===== src/rtl/input_shift_register.sv =====
// Input shift register with MOV load, explicit/auto push and a 4-deep show-ahead RX FIFO.
// Request priority per cycle is mov_en > push_req > shift_en; stall means the request did not commit.
module input_shift_register (
  input  logic        clk,
  input  logic        rst,
  input  logic [31:0] in_data,
  input  logic        shift_en,
  input  logic [4:0]  shift_count,
  input  logic        shiftdir,
  input  logic        autopush,
  input  logic [4:0]  push_thresh,
  input  logic        push_req,
  input  logic        push_block,
  input  logic        push_iffull,
  input  logic [31:0] mov_in,
  input  logic        mov_en,
  input  logic        fifo_pop,
  output logic [31:0] isr,
  output logic [5:0]  input_shift_counter,
  output logic [31:0] fifo_data_out,
  output logic        fifo_empty,
  output logic        fifo_full,
  output logic [2:0]  fifo_level,
  output logic        stall,
  output logic        pushed
);

  logic [31:0] isr_q, isr_d;
  logic [5:0]  cnt_q, cnt_d;
  logic [31:0] mem_q [4];
  logic [1:0]  wptr_q, rptr_q;
  logic [2:0]  lvl_q;
  logic        pushed_q;

  logic [5:0]  n, thr, cnt_sh;
  logic [6:0]  sum;
  logic [31:0] mask, shifted, wdata;
  logic        room, wr, rd;

  assign n      = (shift_count == 5'd0) ? 6'd32 : {1'b0, shift_count};
  assign thr    = (push_thresh == 5'd0) ? 6'd32 : {1'b0, push_thresh};
  assign sum    = {1'b0, cnt_q} + {1'b0, n};
  assign cnt_sh = (sum > 7'd32) ? 6'd32 : sum[5:0];

  // n is never 0, so both shift amounts stay within 0..31 except the n=32 cases that clear isr.
  assign mask    = 32'hFFFF_FFFF >> (6'd32 - n);
  assign shifted = shiftdir ? ((isr_q >> n) | (in_data << (6'd32 - n)))
                            : ((isr_q << n) | (in_data & mask));

  assign fifo_full  = (lvl_q == 3'd4);
  assign fifo_empty = (lvl_q == 3'd0);
  assign room       = !fifo_full || fifo_pop;
  assign rd         = fifo_pop && !fifo_empty;

  always_comb begin
    isr_d = isr_q;
    cnt_d = cnt_q;
    wr    = 1'b0;
    wdata = 32'd0;
    stall = 1'b0;
    if (rst) begin
      if (mov_en) begin
        isr_d = mov_in;
        cnt_d = 6'd0;
      end else if (push_req) begin
        if (!(push_iffull && (cnt_q < thr))) begin
          if (room) begin
            wr    = 1'b1;
            wdata = isr_q;
            isr_d = 32'd0;
            cnt_d = 6'd0;
          end else if (push_block) begin
            stall = 1'b1;
          end else begin
            isr_d = 32'd0;
            cnt_d = 6'd0;
          end
        end
      end else if (shift_en) begin
        if (autopush && (cnt_sh >= thr)) begin
          if (room) begin
            wr    = 1'b1;
            wdata = shifted;
            isr_d = 32'd0;
            cnt_d = 6'd0;
          end else begin
            stall = 1'b1;
          end
        end else begin
          isr_d = shifted;
          cnt_d = cnt_sh;
        end
      end
    end
  end

  always_ff @(posedge clk) begin
    if (!rst) begin
      isr_q    <= 32'd0;
      cnt_q    <= 6'd0;
      wptr_q   <= 2'd0;
      rptr_q   <= 2'd0;
      lvl_q    <= 3'd0;
      pushed_q <= 1'b0;
    end else begin
      isr_q    <= isr_d;
      cnt_q    <= cnt_d;
      pushed_q <= wr;
      if (wr) wptr_q <= wptr_q + 2'd1;
      if (rd) rptr_q <= rptr_q + 2'd1;
      unique case ({wr, rd})
        2'b10:   lvl_q <= lvl_q + 3'd1;
        2'b01:   lvl_q <= lvl_q - 3'd1;
        default: lvl_q <= lvl_q;
      endcase
    end
  end

  // Storage needs no reset: the head is masked to 0 whenever the FIFO is empty.
  always_ff @(posedge clk) begin
    if (rst && wr) mem_q[wptr_q] <= wdata;
  end

  assign isr                 = isr_q;
  assign input_shift_counter = cnt_q;
  assign fifo_level          = lvl_q;
  assign fifo_data_out       = fifo_empty ? 32'd0 : mem_q[rptr_q];
  assign pushed              = pushed_q;

endmodule


===== config.mk =====
export PLATFORM = ihp-sg13g2
export DESIGN_NAME = input_shift_register
export DESIGN_NICKNAME = d
export VERILOG_FILES = /design/src/rtl/input_shift_register.sv
export SDC_FILE = /design/constraint.sdc
export NUM_CORES = 1
export LEC_CHECK = 0
export BUFFER_PORTS_ARGS = -buffer_cell sg13g2_buf_2
export CORE_MARGIN = 22
export CORE_UTILIZATION = 60
export CTS_CLUSTER_SIZE = 6
export DETAILED_ROUTE_END_ITERATION = 7
export PLACE_DENSITY = 0.92
export SLEW_MARGIN = 20
export SYNTH_ARGS = -nofsm -noshare
export SYNTH_HDL_FRONTEND = slang
export SYNTH_SLANG_ARGS = --single-unit

===== constraint.sdc =====
create_clock -name clk -period 8.4 [get_ports clk]
set_input_delay 2.1 -clock clk [delete_from_list [all_inputs] [get_ports clk]]
set_output_delay 2.1 -clock clk [all_outputs]
set_load 0.05 [all_outputs]

===== ihp-sg13g2_excerpts/config.mk =====
# Excerpt of ihp-sg13g2/config.mk
# The design's config.mk overrides what is set with ?=.
export DONT_USE_CELLS += \
sg13g2_lgcp_1 \
sg13g2_sighold \
sg13g2_slgcp_1 \
sg13g2_dfrbp_2
export IO_PLACER_V ?= Metal2
export IO_PLACER_H ?= Metal3
export CORE_MARGIN ?= 17.5
export PLACE_DENSITY ?= 0.65
export MIN_ROUTING_LAYER    ?= Metal2
export MAX_ROUTING_LAYER    ?= Metal5

===== ihp-sg13g2_excerpts/tech.lef =====
# Excerpt of ihp-sg13g2/lef/sg13g2_tech.lef
LAYER Metal2
  TYPE ROUTING ;
  DIRECTION VERTICAL ;
  PITCH 0.48 ;
  WIDTH 0.20 ;
END Metal2
LAYER Metal3
  TYPE ROUTING ;
  DIRECTION HORIZONTAL ;
  PITCH 0.42 ;
  WIDTH 0.20 ;
END Metal3
LAYER Metal4
  TYPE ROUTING ;
  DIRECTION VERTICAL ;
  PITCH 0.48 ;
  WIDTH 0.20 ;
END Metal4
LAYER Metal5
  TYPE ROUTING ;
  DIRECTION HORIZONTAL ;
  PITCH 0.42 ;
  WIDTH 0.20 ;
END Metal5
# Excerpt of ihp-sg13g2/lef/sg13g2_stdcell.lef
SITE CoreSite
  CLASS CORE ;
  SIZE 0.48 BY 3.78 ;
END CoreSite

===== ihp-sg13g2_excerpts/setRC.tcl =====
# Excerpt of ihp-sg13g2/setRC.tcl
# Resistance in kohm and capacitance in pF, per um of wire. Final timing uses extracted values instead.
set_layer_rc -layer Metal2 -resistance 2.53519E-03 -capacitance 1.69121E-04
set_layer_rc -layer Metal3 -resistance 1.54329E-03 -capacitance 1.82832E-04
set_layer_rc -layer Metal4 -resistance 6.31424E-04 -capacitance 1.66454E-04
set_layer_rc -layer Metal5 -resistance 6.84051E-04 -capacitance 8.57431E-05
set_wire_rc -signal -resistance 2.07259E-03 -capacitance 1.73072E-04
set_wire_rc -clock -resistance 2.48603E-03 -capacitance 1.44812E-04

===== ihp-sg13g2_excerpts/cells.lib =====
/* Parts of the Liberty data used for synthesis and timing (excerpt, values as in the source).
   Cells: for some kinds of gate, the type with the most total area after synthesis (run 1). It also
   covers part of the worst setup path after synthesis (run 1). Delay tables are given for some arcs
   of that path. The other tables are samples, cut to their first index points. Other cells,
   attributes and tables are omitted. */
/* ihp-sg13g2/lib/sg13g2_stdcell_typ_1p20V_25C.lib */
library (sg13g2_stdcell_typ_1p20V_25C) {
  delay_model : table_lookup;
  capacitive_load_unit (1,pf);
  leakage_power_unit : "1pW";
  time_unit : "1ns";
  voltage_unit : "1V";
  nom_temperature : 25;
  nom_voltage : 1.2;
  operating_conditions (sg13g2_stdcell_typ_1p20V_25C) {
    process : 1;
    temperature : 25;
    voltage : 1.2;
  }
  lu_table_template (TIMING_DELAY_7x7ds1) {
    variable_1 : input_net_transition;
    variable_2 : total_output_net_capacitance;
  }
  power_lut_template (passive_POWER_7x1ds1) {
    variable_1 : input_transition_time;
  }
  cell (sg13g2_buf_1) {
    area : 7.2576;
    cell_leakage_power : 110.317;
    pin (X) {
      direction : "output";
      function : "A";
      max_capacitance : 0.3;
    }
    pin (A) {
      direction : "input";
      capacitance : 0.00226339;
    }
  }
  cell (sg13g2_buf_4) {
    area : 14.5152;
    pin (X) {
      direction : "output";
      function : "A";
      max_capacitance : 1.2;
      timing () {
        related_pin : "A";
        timing_sense : positive_unate;
        timing_type : combinational;
        cell_fall (TIMING_DELAY_7x7ds1) {
          index_1 ("0.0186, 0.0966, 0.174, 0.3294, 0.6408, 1.263, 2.5074");
          index_2 ("0.001, 0.0936, 0.156, 0.2592, 0.432, 0.72, 1.2");
          values ( \
            "0.0624446, 0.126646, 0.162059, 0.219971, 0.3164, 0.47678, 0.744084", \
            "0.0998451, 0.165055, 0.200625, 0.258456, 0.354944, 0.515315, 0.782426", \
            "0.124525, 0.191821, 0.227359, 0.285247, 0.381483, 0.541902, 0.809068", \
            "0.159644, 0.231784, 0.267445, 0.325087, 0.421314, 0.581694, 0.848629", \
            "0.206049, 0.287523, 0.324136, 0.381138, 0.476863, 0.636349, 0.903047", \
            "0.260422, 0.356317, 0.393672, 0.451581, 0.546171, 0.704788, 0.970741", \
            "0.316414, 0.433542, 0.476436, 0.536923, 0.632485, 0.792146, 1.05667" \
          );
        }
      }
    }
    pin (A) {
      direction : "input";
      capacitance : 0.00370215;
    }
  }
  cell (sg13g2_dfrbpq_1) {
    area : 48.9888;
    cell_leakage_power : 510.516;
    pin (Q) {
      direction : "output";
      function : "IQ";
      max_capacitance : 0.3;
    }
    pin (CLK) {
      direction : "input";
      capacitance : 0.00276968;
      internal_power () {
        rise_power (passive_POWER_7x1ds1) {
          index_1 ("0.0186, 0.0966");
          values ( \
            "0.0110468, 0.0106605" \
          );
        }
      }
    }
    pin (D) {
      direction : "input";
      capacitance : 0.00141962;
    }
    pin (RESET_B) {
      direction : "input";
      capacitance : 0.00508666;
    }
    ff (IQ,IQN) {
      clear : "RESET_B'";
      clocked_on : "CLK";
      next_state : "D";
    }
  }
  cell (sg13g2_mux4_1) {
    area : 38.1024;
    cell_leakage_power : 464.975;
    pin (X) {
      direction : "output";
      function : "(A0*(!S0*!S1))+(A1*(S0*!S1))+(A2*(!S0*S1))+(A3*(S0*S1))";
      max_capacitance : 0.3;
    }
    pin (A0) {
      direction : "input";
      capacitance : 0.0027824;
    }
    pin (A1) {
      direction : "input";
      capacitance : 0.00275974;
    }
    pin (A2) {
      direction : "input";
      capacitance : 0.00278105;
    }
    pin (A3) {
      direction : "input";
      capacitance : 0.00284281;
    }
    pin (S0) {
      direction : "input";
      capacitance : 0.00824878;
    }
    pin (S1) {
      direction : "input";
      capacitance : 0.00501805;
    }
  }
  cell (sg13g2_nand2_1) {
    area : 7.2576;
    cell_leakage_power : 81.2456;
    pin (Y) {
      direction : "output";
      function : "!(A*B)";
      max_capacitance : 0.3;
    }
    pin (A) {
      direction : "input";
      capacitance : 0.00288593;
    }
    pin (B) {
      direction : "input";
      capacitance : 0.00297812;
    }
  }
  cell (sg13g2_nor2_1) {
    area : 7.2576;
    pin (Y) {
      direction : "output";
      function : "!(A+B)";
      max_capacitance : 0.3;
      timing () {
        related_pin : "A";
        timing_sense : negative_unate;
        timing_type : combinational;
        cell_rise (TIMING_DELAY_7x7ds1) {
          index_1 ("0.0186, 0.0966, 0.174, 0.3294, 0.6408, 1.263, 2.5074");
          index_2 ("0.001, 0.0234, 0.039, 0.0648, 0.108, 0.18, 0.3");
          values ( \
            "0.0419479, 0.172917, 0.262696, 0.410879, 0.65908, 1.07259, 1.76256", \
            "0.0656106, 0.20404, 0.294121, 0.442904, 0.691418, 1.10509, 1.79543", \
            "0.078468, 0.231196, 0.322426, 0.471306, 0.720053, 1.13415, 1.82326", \
            "0.0942048, 0.278964, 0.376611, 0.528871, 0.778382, 1.19248, 1.88214", \
            "0.113173, 0.354733, 0.468592, 0.635964, 0.89528, 1.31255, 2.0027", \
            "0.138483, 0.462657, 0.607311, 0.806095, 1.09842, 1.54006, 2.23976", \
            "0.171975, 0.607649, 0.801928, 1.06065, 1.41535, 1.92632, 2.68189" \
          );
        }
      }
    }
    pin (A) {
      direction : "input";
      capacitance : 0.00304068;
    }
    pin (B) {
      direction : "input";
      capacitance : 0.00291906;
    }
  }
  cell (sg13g2_o21ai_1) {
    area : 9.072;
    cell_leakage_power : 126.64;
    pin (Y) {
      direction : "output";
      function : "!((A1+A2)*B1)";
      max_capacitance : 0.3;
    }
    pin (A1) {
      direction : "input";
      capacitance : 0.00337155;
    }
    pin (A2) {
      direction : "input";
      capacitance : 0.0033406;
    }
    pin (B1) {
      direction : "input";
      capacitance : 0.00320963;
    }
  }
  cell (sg13g2_or2_1) {
    area : 9.072;
    pin (X) {
      direction : "output";
      function : "(A+B)";
      max_capacitance : 0.3;
      timing () {
        related_pin : "B";
        timing_sense : positive_unate;
        timing_type : combinational;
        cell_fall (TIMING_DELAY_7x7ds1) {
          index_1 ("0.0186, 0.0966, 0.174, 0.3294, 0.6408, 1.263, 2.5074");
          index_2 ("0.001, 0.0234, 0.039, 0.0648, 0.108, 0.18, 0.3");
          values ( \
            "0.0860163, 0.150795, 0.186651, 0.244755, 0.340859, 0.500857, 0.767174", \
            "0.117977, 0.183621, 0.219802, 0.277703, 0.373874, 0.533891, 0.800031", \
            "0.140645, 0.207804, 0.244218, 0.302437, 0.398807, 0.558768, 0.825166", \
            "0.173712, 0.24389, 0.280525, 0.338969, 0.435678, 0.595908, 0.862273", \
            "0.219241, 0.296161, 0.333912, 0.39195, 0.488291, 0.648049, 0.914875", \
            "0.278542, 0.368128, 0.406942, 0.465618, 0.561354, 0.720658, 0.987016", \
            "0.355177, 0.464747, 0.507278, 0.568846, 0.667107, 0.827075, 1.09223" \
          );
        }
      }
    }
    pin (A) {
      direction : "input";
      capacitance : 0.00246875;
    }
    pin (B) {
      direction : "input";
      capacitance : 0.00229712;
    }
  }
}

# --- Word-level counts from Yosys, hierarchy flattened ---
# Memory sizes are Yosys's and may differ from the RTL's. A register that Yosys moved wholly into a read port is not among the register bits.
# Cells that the tools add are included.
word_totals:
  reg_bits: 46
  latchBits: 0
  ram_bits: 128
  mem_bits_ro: 0
  input_bits: 84
  out_inout_bits: 77
  wordCells: 98
  memories: 1
memory_table:
  columns: ["name", "depth", "word_bits", "rd", "rd_clocked_by_memory_dff", "write_ports", "line", "rtl"]
  rows:
  - ["mem_q", 4, 32, 1, 1, 1, "30", "logic [31:0] mem_q [4];"]
classes:
  add_sub_neg: 6
  multipliers: 0
  n_div: 0
  n_lt_le_gt_ge: 3
  eq_ne: 9
  shift: 4
  muxes: 49
  n_bitwise: 4
  n_reduce_logical: 16
op_table:
  columns: ["op", "n"]
  rows:
  - ["$mux W32", 18]
  - ["$or A32 B32 Y32", 2]
  - ["$shl A32 B6 Y32", 2]
  - ["$mux W6", 10]
  - ["$and A32 B32 Y32", 1]
  - ["$shr A32 B6 Y32", 1]
  - ["$shr A32 B6 Y32 const A", 1]
  - ["$mux W1", 18]
  - ["$logic_not A5 Y1", 2]
  - ["$reduce_and A4 Y1", 2]
  - ["$add A6 B6 Y7", 1]
  - ["$gt A7 B6 Y1 const B", 1]
  - ["$ge A6 B6 Y1", 1]
  - ["$lt A6 B6 Y1", 1]
  - ["$ne A3 B3 Y1 const B", 2]
  - ["$pmux W3 S2", 1]
  - ["$sub A6 B6 Y6 const A", 1]
  - ["$add A2 B1 Y2 const B", 2]
  - ["$logic_and A1 B1 Y1", 4]
  - ["$mux W2", 2]
  - ["$ne A4 B2 Y1 const B", 1]
  - ["$ne A4 B4 Y1 const B", 1]
  - ["$reduce_bool A2 Y1", 2]
  - ["$add A3 B1 Y3 const B", 1]
  - ["other kinds (12)", 13]

# --- Logic depth before layout (Yosys ltp) ---
# Gate-level depths: netlist (run 1).
logic_depth:
  word_depth: 15
  mapped_depth: 19
  depth_no_buf: 10

# --- Least setup slack after synthesis (run 1) ---
# Ideal clock, no wire load.
synth_path:
  path_kind: "in2out"
  start: "input port shift_count[1]"
  end: "output port stall"
  t_arrival_ns: 3.900
  t_required_ns: 6.300
  slack_ns: 2.400
  path_stages: 15
  n_path_buf: 5
  cell_sequence: "buf_8 a22oi_1 buf_4 or3_1 buf_4 a221oi_1 buf_4 nor2_2 or2_1 buf_4 a221oi_1 nor2_1 nor2_1 a21oi_1 nor3_1"
synth_via:
  elab_chain_len: 12
synth_lines:
  columns: ["element", "line", "rtl"]
  rows:
  - ["start, declared", "8", "input logic [4:0] shift_count,"]
  - ["$logic_not A5 Y1", "40", "assign n = (shift_count == 5'd0) ? 6'd32 : {1'b0, shift_count};"]
  - ["$mux W6 (*)", "40", null]
  - ["$add A6 B6 Y7 (*)", "42", "assign sum = {1'b0, cnt_q} + {1'b0, n};"]
  - ["$gt A7 B6 Y1", "43", "assign cnt_sh = (sum > 7'd32) ? 6'd32 : sum[5:0];"]
  - ["$mux W6 (*)", "43", null]
  - ["$ge A6 B6 Y1 (*)", "80", "if (autopush && (cnt_sh >= thr)) begin"]
  - ["$logic_and A1 B1 Y1 (*)", "80", null]
  - ["$mux W1 (*)", "80", null]
  - ["$mux W1 (*)", "79", "end else if (shift_en) begin"]
  - ["$mux W1 (*)", "65", "end else if (push_req) begin"]
  - ["$mux W1 (*)", "62", "if (mov_en) begin"]
  - ["$mux W1 (*)", "61", "if (rst) begin"]
  - ["end, declared", "24", "output logic stall,"]
# Every way passes the cells marked *; elsewhere a longest branch is shown, timed or not.

# --- Worst setup path after layout (run 1) ---
# Same ends and word-level chain as after synthesis.

# --- The excerpt's cells in the synthesized netlist (run 1) ---
synth_cell_usage:
  columns: ["cell_type", "n", "area_um2"]
  rows:
  - ["dfrbpq_1", 176, 8622.0]
  - ["mux4_1", 117, 4458.0]
  - ["o21ai_1", 153, 1388.0]
  - ["buf_1", 168, 1219.3]
  - ["nand2_1", 164, 1190.2]
  - ["nor2_1", 78, 566.1]
  - ["buf_4", 26, 377.4]
  - ["or2_1", 17, 154.2]
  - ["other types (29)", 807, 10292.3]
  - ["total", 1706, 28267.5]

# --- Cell delays on the worst setup path before layout (run 1) ---
# Ideal clock, no wire load.
synth_launch:
  path_kind: "in2out"
  input_arrival_ns: 2.1000
synth_path_arcs:
  columns: ["cell_type", "pins", "edges", "in_slew_ns", "fanout", "load_pF", "cell_delay_ns", "out_arrival_ns"]
  rows:
  - ["buf_8", "A -> X", "rise -> rise", 0.0000, 5, 0.0209, 0.0546, 2.1546]
  - ["a22oi_1", "A2 -> Y", "rise -> fall", 0.0231, 1, 0.0036, 0.0610, 2.2156]
  - ["buf_4", "A -> X", "fall -> fall", 0.0499, 5, 0.0174, 0.0889, 2.3045]
  - ["or3_1", "B -> X", "fall -> fall", 0.0293, 1, 0.0036, 0.1405, 2.4450]
  - ["buf_4", "A -> X", "fall -> fall", 0.0362, 4, 0.0147, 0.0804, 2.5254]
  - ["a221oi_1", "B1 -> Y", "fall -> rise", 0.0270, 1, 0.0039, 0.1240, 2.6494]
  - ["buf_4", "A -> X", "rise -> rise", 0.1185, 5, 0.0163, 0.1338, 2.7831]
  - ["nor2_2", "A -> Y", "rise -> fall", 0.0379, 7, 0.0186, 0.0543, 2.8374]
  - ["or2_1", "B -> X", "fall -> fall", 0.0441, 1, 0.0036, 0.1038, 2.9413]
  - ["buf_4", "A -> X", "fall -> fall", 0.0300, 3, 0.0090, 0.0734, 3.0147]
  - ["a221oi_1", "A2 -> Y", "fall -> rise", 0.0226, 2, 0.0087, 0.1892, 3.2039]
  - ["nor2_1", "B -> Y", "rise -> fall", 0.1800, 2, 0.0059, 0.0773, 3.2812]
  - ["nor2_1", "A -> Y", "fall -> rise", 0.0547, 1, 0.0030, 0.0646, 3.3458]
  - ["a21oi_1", "B1 -> Y", "rise -> fall", 0.0517, 1, 0.0030, 0.0372, 3.3830]
  - ["nor3_1", "A -> Y", "fall -> rise", 0.0425, 1, 0.0500, 0.5169, 3.8999]
synth_capture:
  t_arrival_ns: 3.8999
  t_required_ns: 6.3000
  slack_ns: 2.4001

==> run metrics, run 1 <==
CTS-repair resized insts 0; number of port buffers 160; unrepaired setup endpoints after global routing no; initial antenna violation count 0; clock sinks 176; clock-pin slew on the worst setup and hold paths 0.03 ns; Hold Vio Cnt, Final 0; violated checks max-fanout violations; pre-CTS setup slack 2.10 ns; top cell type by total area after synthesis dfrbpq_1; P&R area growth vs syn 11.2%; Max Slew Vio Count 0; GRT Util Overall 0.141; setup_tns 0 ns; largest net degree at the start of global routing 17; first-pass GRT wire length 112 mm; nature of the critical path startpoint primary input; top area cells in the synthesized netlist dfrbpq_1 31%, mux4_1 16%, mux2_1 13%, o21ai_1 4.9%, buf_1 4.3%; num rows 57; Post-CTS Setup Bufs 0; Core ar. 46700 um2; Critical Path RT 6.30 ns; pin slew with the least headroom to its limit 0.658 ns; Routed WL 75.4 mm; # fillers 2085; Skew-Pair Late Insertion Delay 0.39 ns; die area 68200 um2; static leakage 1180 nW; Placer Congestion 0.639; Final Cycle Share 0.757; setup ws final 2.04 ns; Synth Cell Area 28300 um2; Max Cap Viol 0; Initial Utilization 0.605; register bit total from synthesis 176; Final Util 0.673; final clock skew 0.0256 ns; Arr. time, crit path 4.26 ns; grt ovf 0; Synth Area per Inst 16.6 um2; post-route ant nets 0; Fmax 157 MHz; Final min period 6.36 ns; yosys warns 1; Hold Crit Class register to register; H-tree depth 5; DR pass1 iterations 5; CTS tree done; post-synthesis cell count 1706; CP Capture Type output port; vias per cell 7.68; CTS Buffer Depth 3; maximum VDD drop 1090 uV; Top FF cell, synth dfrbpq_1; outcome finished, violations left; PwrDens 85.3 nW/um2; hold_buf cts 0; fin nets 2125; via count 15.8k; DRC viols 0; DRT iter0 DRCs 1777; HPWL after DPL 59.5 mm; average wire per standard cell 36.7 um; Slew headroom 0.738; Max FO, Critical Path 8; number of global-route vias before repair 14.8k; ant diodes 0; top-area cell type share of the netlist area 0.305; Tapcells 0; Distinct cells, synth 37; Root Driver buf_8; IO Pins 161; total CTS buffers 49; Chip Height 261 um; Die W 261 um; layout cell share with drive strength beyond 1 0.111; final setup fails 0; register area share after synthesis 0.305; max-fanout violation count 1; critical path class primary input to output port
-- worst max-delay path, stage by stage --
cell      delay [ns]
buf_2           0.09
buf_1           0.19
a22oi_1         0.21
or3_1           0.25
a221oi_1        0.30
nor2_2          0.17
or2_1           0.16
a221oi_1        0.24
nor2_1          0.10
nor2_1          0.08
a21oi_1         0.04
nor3_1          0.13
buf_2           0.18
-- metal layers --
| metal | vias up | wire length [um] | track usage |
|---|---|---|---|
| Metal5 | - | 704 | 0.00166 |
| Metal4 | 97 | 10100 | 0.0195 |
| Metal3 | 1507 | 30300 | 0.201 |
| Metal2 | 7284 | 34300 | 0.363 |
| Metal1 | 6896 | - | - |
-- flip-flops by register name (all words and copies together) (netlist names), named ones only --
name and flops:
pushed 1, isr 32, fifo_level 3, mem_q 128
input_shift_counter 6, rptr_q 2, wptr_q 2
-- synth_stat cells, types with 49 or more instances --
cell      instances
nand2_1         164
nor2b_1          50
nor2_1           78
a21oi_1          85
mux2_1          202
a22oi_1          70
o21ai_1         153
mux4_1          117
a221oi_1         49
buf_1           168
dfrbpq_1        176
and2_1           68
-- per-stage QoR --
step                      instances  cell area, um2  power, mW  hold WS, ns
after floorplan                1881           29500       1.67        0.262
after global placement         1990           29800       1.79        0.272
after detailed placement       1990           29800       1.80        0.280
after CTS                      2055           31400       2.66        0.287
after global routing           2055           31400       2.75        0.315
final                          2055           31400       2.68        0.286
-- cells in the final DEF, fill, tap and decap left out, drive strengths merged, types with 7 or more instances in the layout --
master  count
o21ai     153
and2       68
nor3       21
nor2       91
nand3      26
xnor2      11
nand2b     18
nand3b      8
nand2     165
tiehi     176
dfrbpq    176
nor2b      50
or3         7
inv        59
a221oi     49
a22oi      70
mux2      202
mux4      117
a21oi      86
a21o       40
or2        17
nand4       9
buf       415
-- report_power, final --
group	total, mW	internal (mW)	switching [mW]
registers	1.24	1.21	0.0313
clock network	0.866	0.571	0.294
logic	0.578	0.260	0.317
total	2.68	2.04	0.642
-- worst paths after layout --
| check | startpoint | to | slack, ns | cells after the start |
|---|---|---|---|---|
| hold / removal | mem_q[0][25]$_DFFE_PP_ | mem_q[0][25]$_DFFE_PP_ | 0.29 | 2 |
| hold reg to reg | mem_q[0][25]$_DFFE_PP_ | mem_q[0][25]$_DFFE_PP_ | 0.29 | 2 |
| setup reg to reg | input_shift_counter[1]$_SDFFE_PP0P_ | mem_q[2][21]$_DFFE_PP_ | 4.82 | 12 |
| setup / recovery | shift_count[1] | stall | 2.04 | 13 |
-- layout make-up --
type / count / area, um2 / area share
clock buffers: 49 / 1500 / 0.0478
clock inverters: 16 / 87.1 / 0.00277
inverters: 43 / 234 / 0.00745
multi-input cells: 1229 / 16800 / 0.533
flip-flops and latches: 176 / 8620 / 0.274
tie cells: 176 / 1280 / 0.0406
repair buffers: 366 / 2950 / 0.0937
-- kinds of logic (layout without fill, tap and decap cells) --
group	after synthesis	after routing	synth area share
other	1	176	0.000257
AND/OR/NAND/NOR	497	497	0.151
multiplexers	319	319	0.287
AO/OA/AOI/OAI	398	398	0.147
buffers and inverters	300	474	0.102
flip-flops	176	176	0.305
XOR/XNOR	15	15	0.00770
Note: power is estimated with default switching activity, not from simulation.
==> run 2: changes to the inputs <==
clock period = 5.9 ns   (was 8.4 ns; I/O delays follow)
==> run metrics, run 2 (same netlist as run 1, synthesis figures left out) <==
P&R area growth vs syn 11.3%; hold depth 2; Max Slew Vio Count 0; Core ar. 46700 um2; Biggest register mem_q; average wire per standard cell 37.4 um; Hold Crit Class register to register; Chip Height 261 um; HPWL after DPL 59.8 mm; Metal2 WL 35.5 mm; dpl cells 1995; critical path class primary input to output port; largest net degree at the start of global routing 17; setup_tns 0 ns; PwrDens 121 nW/um2; static leakage 1180 nW; pin slew with the least headroom to its limit 0.740 ns; # fillers 2104; ant diodes 0; unrepaired setup endpoints after global routing no; start of the worst register-to-register path input_shift_counter[1]$_SDFFE_PP0P_; total CTS buffers 49; Die W 261 um; Max Cap Viol 0; R2R Setup Slk 2.38 ns; Hold EP mem_q[0][2]$_DFFE_PP_; CTS-repair resized insts 0; vias per cell 7.62; Critical Path RT 4.43 ns; Hold Startpoint mem_q[0][2]$_DFFE_PP_; DRT iter0 DRCs 1762; violated checks max-fanout violations; Root Driver buf_8; IO Pins 161; max-fanout violation count 1; outcome finished, violations left; maximum VDD drop 2960 uV; RR Endpoint mem_q[2][25]$_DFFE_PP_; Fmax 197 MHz; Initial Utilization 0.605; number of port buffers 160; Pint 2.90 mW; Max FO, Critical Path 7; final setup fails 0; CTS tree done; layout cell share with drive strength beyond 1 0.111; DR WL Metal3 31.0 mm; fin nets 2130; worst r2r path cells 11; grt ovf 0; most frequent cells in the layout 210 x buf_1, 202 x mux2_1, 176 x dfrbpq_1, 176 x tiehi, 164 x nand2_1; CTS Buffer Depth 3; nature of the critical path startpoint primary input; Arr. time, crit path 3.60 ns; number of global-route vias before repair 14.7k; Final Cell Area 31500 um2; DRC viols 0; Hold Vio Cnt, Final 0; via count 15.7k; CP Capture Type output port; Tapcells 0; hold_buf cts 0; most common cell after layout, fill and taps aside buf_1; clock-pin slew on the worst setup and hold paths 0.03 ns; GRT Util Overall 0.144; Post-CTS Setup Bufs 0; initial antenna violation count 0; num rows 57; post-route ant nets 0; WL Metal4 9.96 mm; Reg power frac 0.462; DP Area 29900 um2; Final min period 5.07 ns; Sw Pwr 0.917 mW; final clock skew 0.0210 ns; Comb power frac 0.216; clock power share 0.322; Routed WL 77.1 mm; die area 68200 um2; first-pass GRT wire length 113 mm; DR pass1 iterations 5; sw frac 0.240; post-route non-filler standard cell count 2060; number of flip-flops in the largest register 128; Skew-Pair Late Insertion Delay 0.39 ns; Placer Congestion 0.652; Slew headroom 0.705; clock sinks 176; Final Cycle Share 0.860; H-tree depth 5
[run 2: layout make-up]
cell class,count,area (um2),share of cell area
multi-input cells,1229,16800,0.533
repair buffers,371,2980,0.0948
clock buffers,49,1500,0.0478
flip-flops and latches,176,8620,0.274
clock inverters,16,87.1,0.00277
inverters,43,234,0.00744
tie cells,176,1280,0.0406
[run 2: critical path, cell delays in order]
cell and delay [ns]:
buf_2 0.09, buf_1 0.15, a22oi_1 0.19, or3_1 0.25
a221oi_1 0.35, nor2_2 0.18, or2_1 0.17, a221oi_1 0.23
nor2_1 0.09, nor2_1 0.08, a21oi_1 0.04, nor3_1 0.12
buf_2 0.18
[run 2: layer usage]
layer | global-route usage | up-vias | share of wire
Metal5 | 0.00136 | - | 0.0088
Metal4 | 0.0254 | 85 | 0.13
Metal3 | 0.205 | 1392 | 0.40
Metal2 | 0.366 | 7309 | 0.46
Metal1 | - | 6919 | -
[run 2: worst max path at each step]
stage	startpoint	endpoint	slack, ns	cells past startpoint
5_1_grt	shift_count[1]	stall	0.71	13
6_report	shift_count[1]	stall	0.83	13
4_1_cts	shift_count[1]	stall	0.89	13
3_3_place_gp	shift_count[1]	stall	1.01	13
3_5_place_dp	shift_count[1]	stall	0.90	13
2_1_floorplan	shift_count[1]	stall	1.15	15
[run 2: through the flow]
step | total power [mW] | hold slack [ns] | worst slack [ns] | util
after floorplan | 2.37 | 0.262 | 1.15 | -
after global placement | 2.54 | 0.273 | 1.01 | 0.639
after detailed placement | 2.57 | 0.286 | 0.900 | 0.639
after CTS | 3.79 | 0.293 | 0.890 | 0.673
after global routing | 3.92 | 0.316 | 0.709 | 0.673
final | 3.82 | 0.295 | 0.826 | 0.673
[run 2: power by group through the flow]
stage / sequential (mW) / combinational (mW) / clock [mW]
finish: 1.76 / 0.826 / 1.23
floorplan: 1.77 / 0.599 / 0
detailed placement: 1.77 / 0.794 / 0
global route: 1.77 / 0.867 / 1.29
global placement: 1.77 / 0.774 / 0
CTS: 1.76 / 0.803 / 1.23
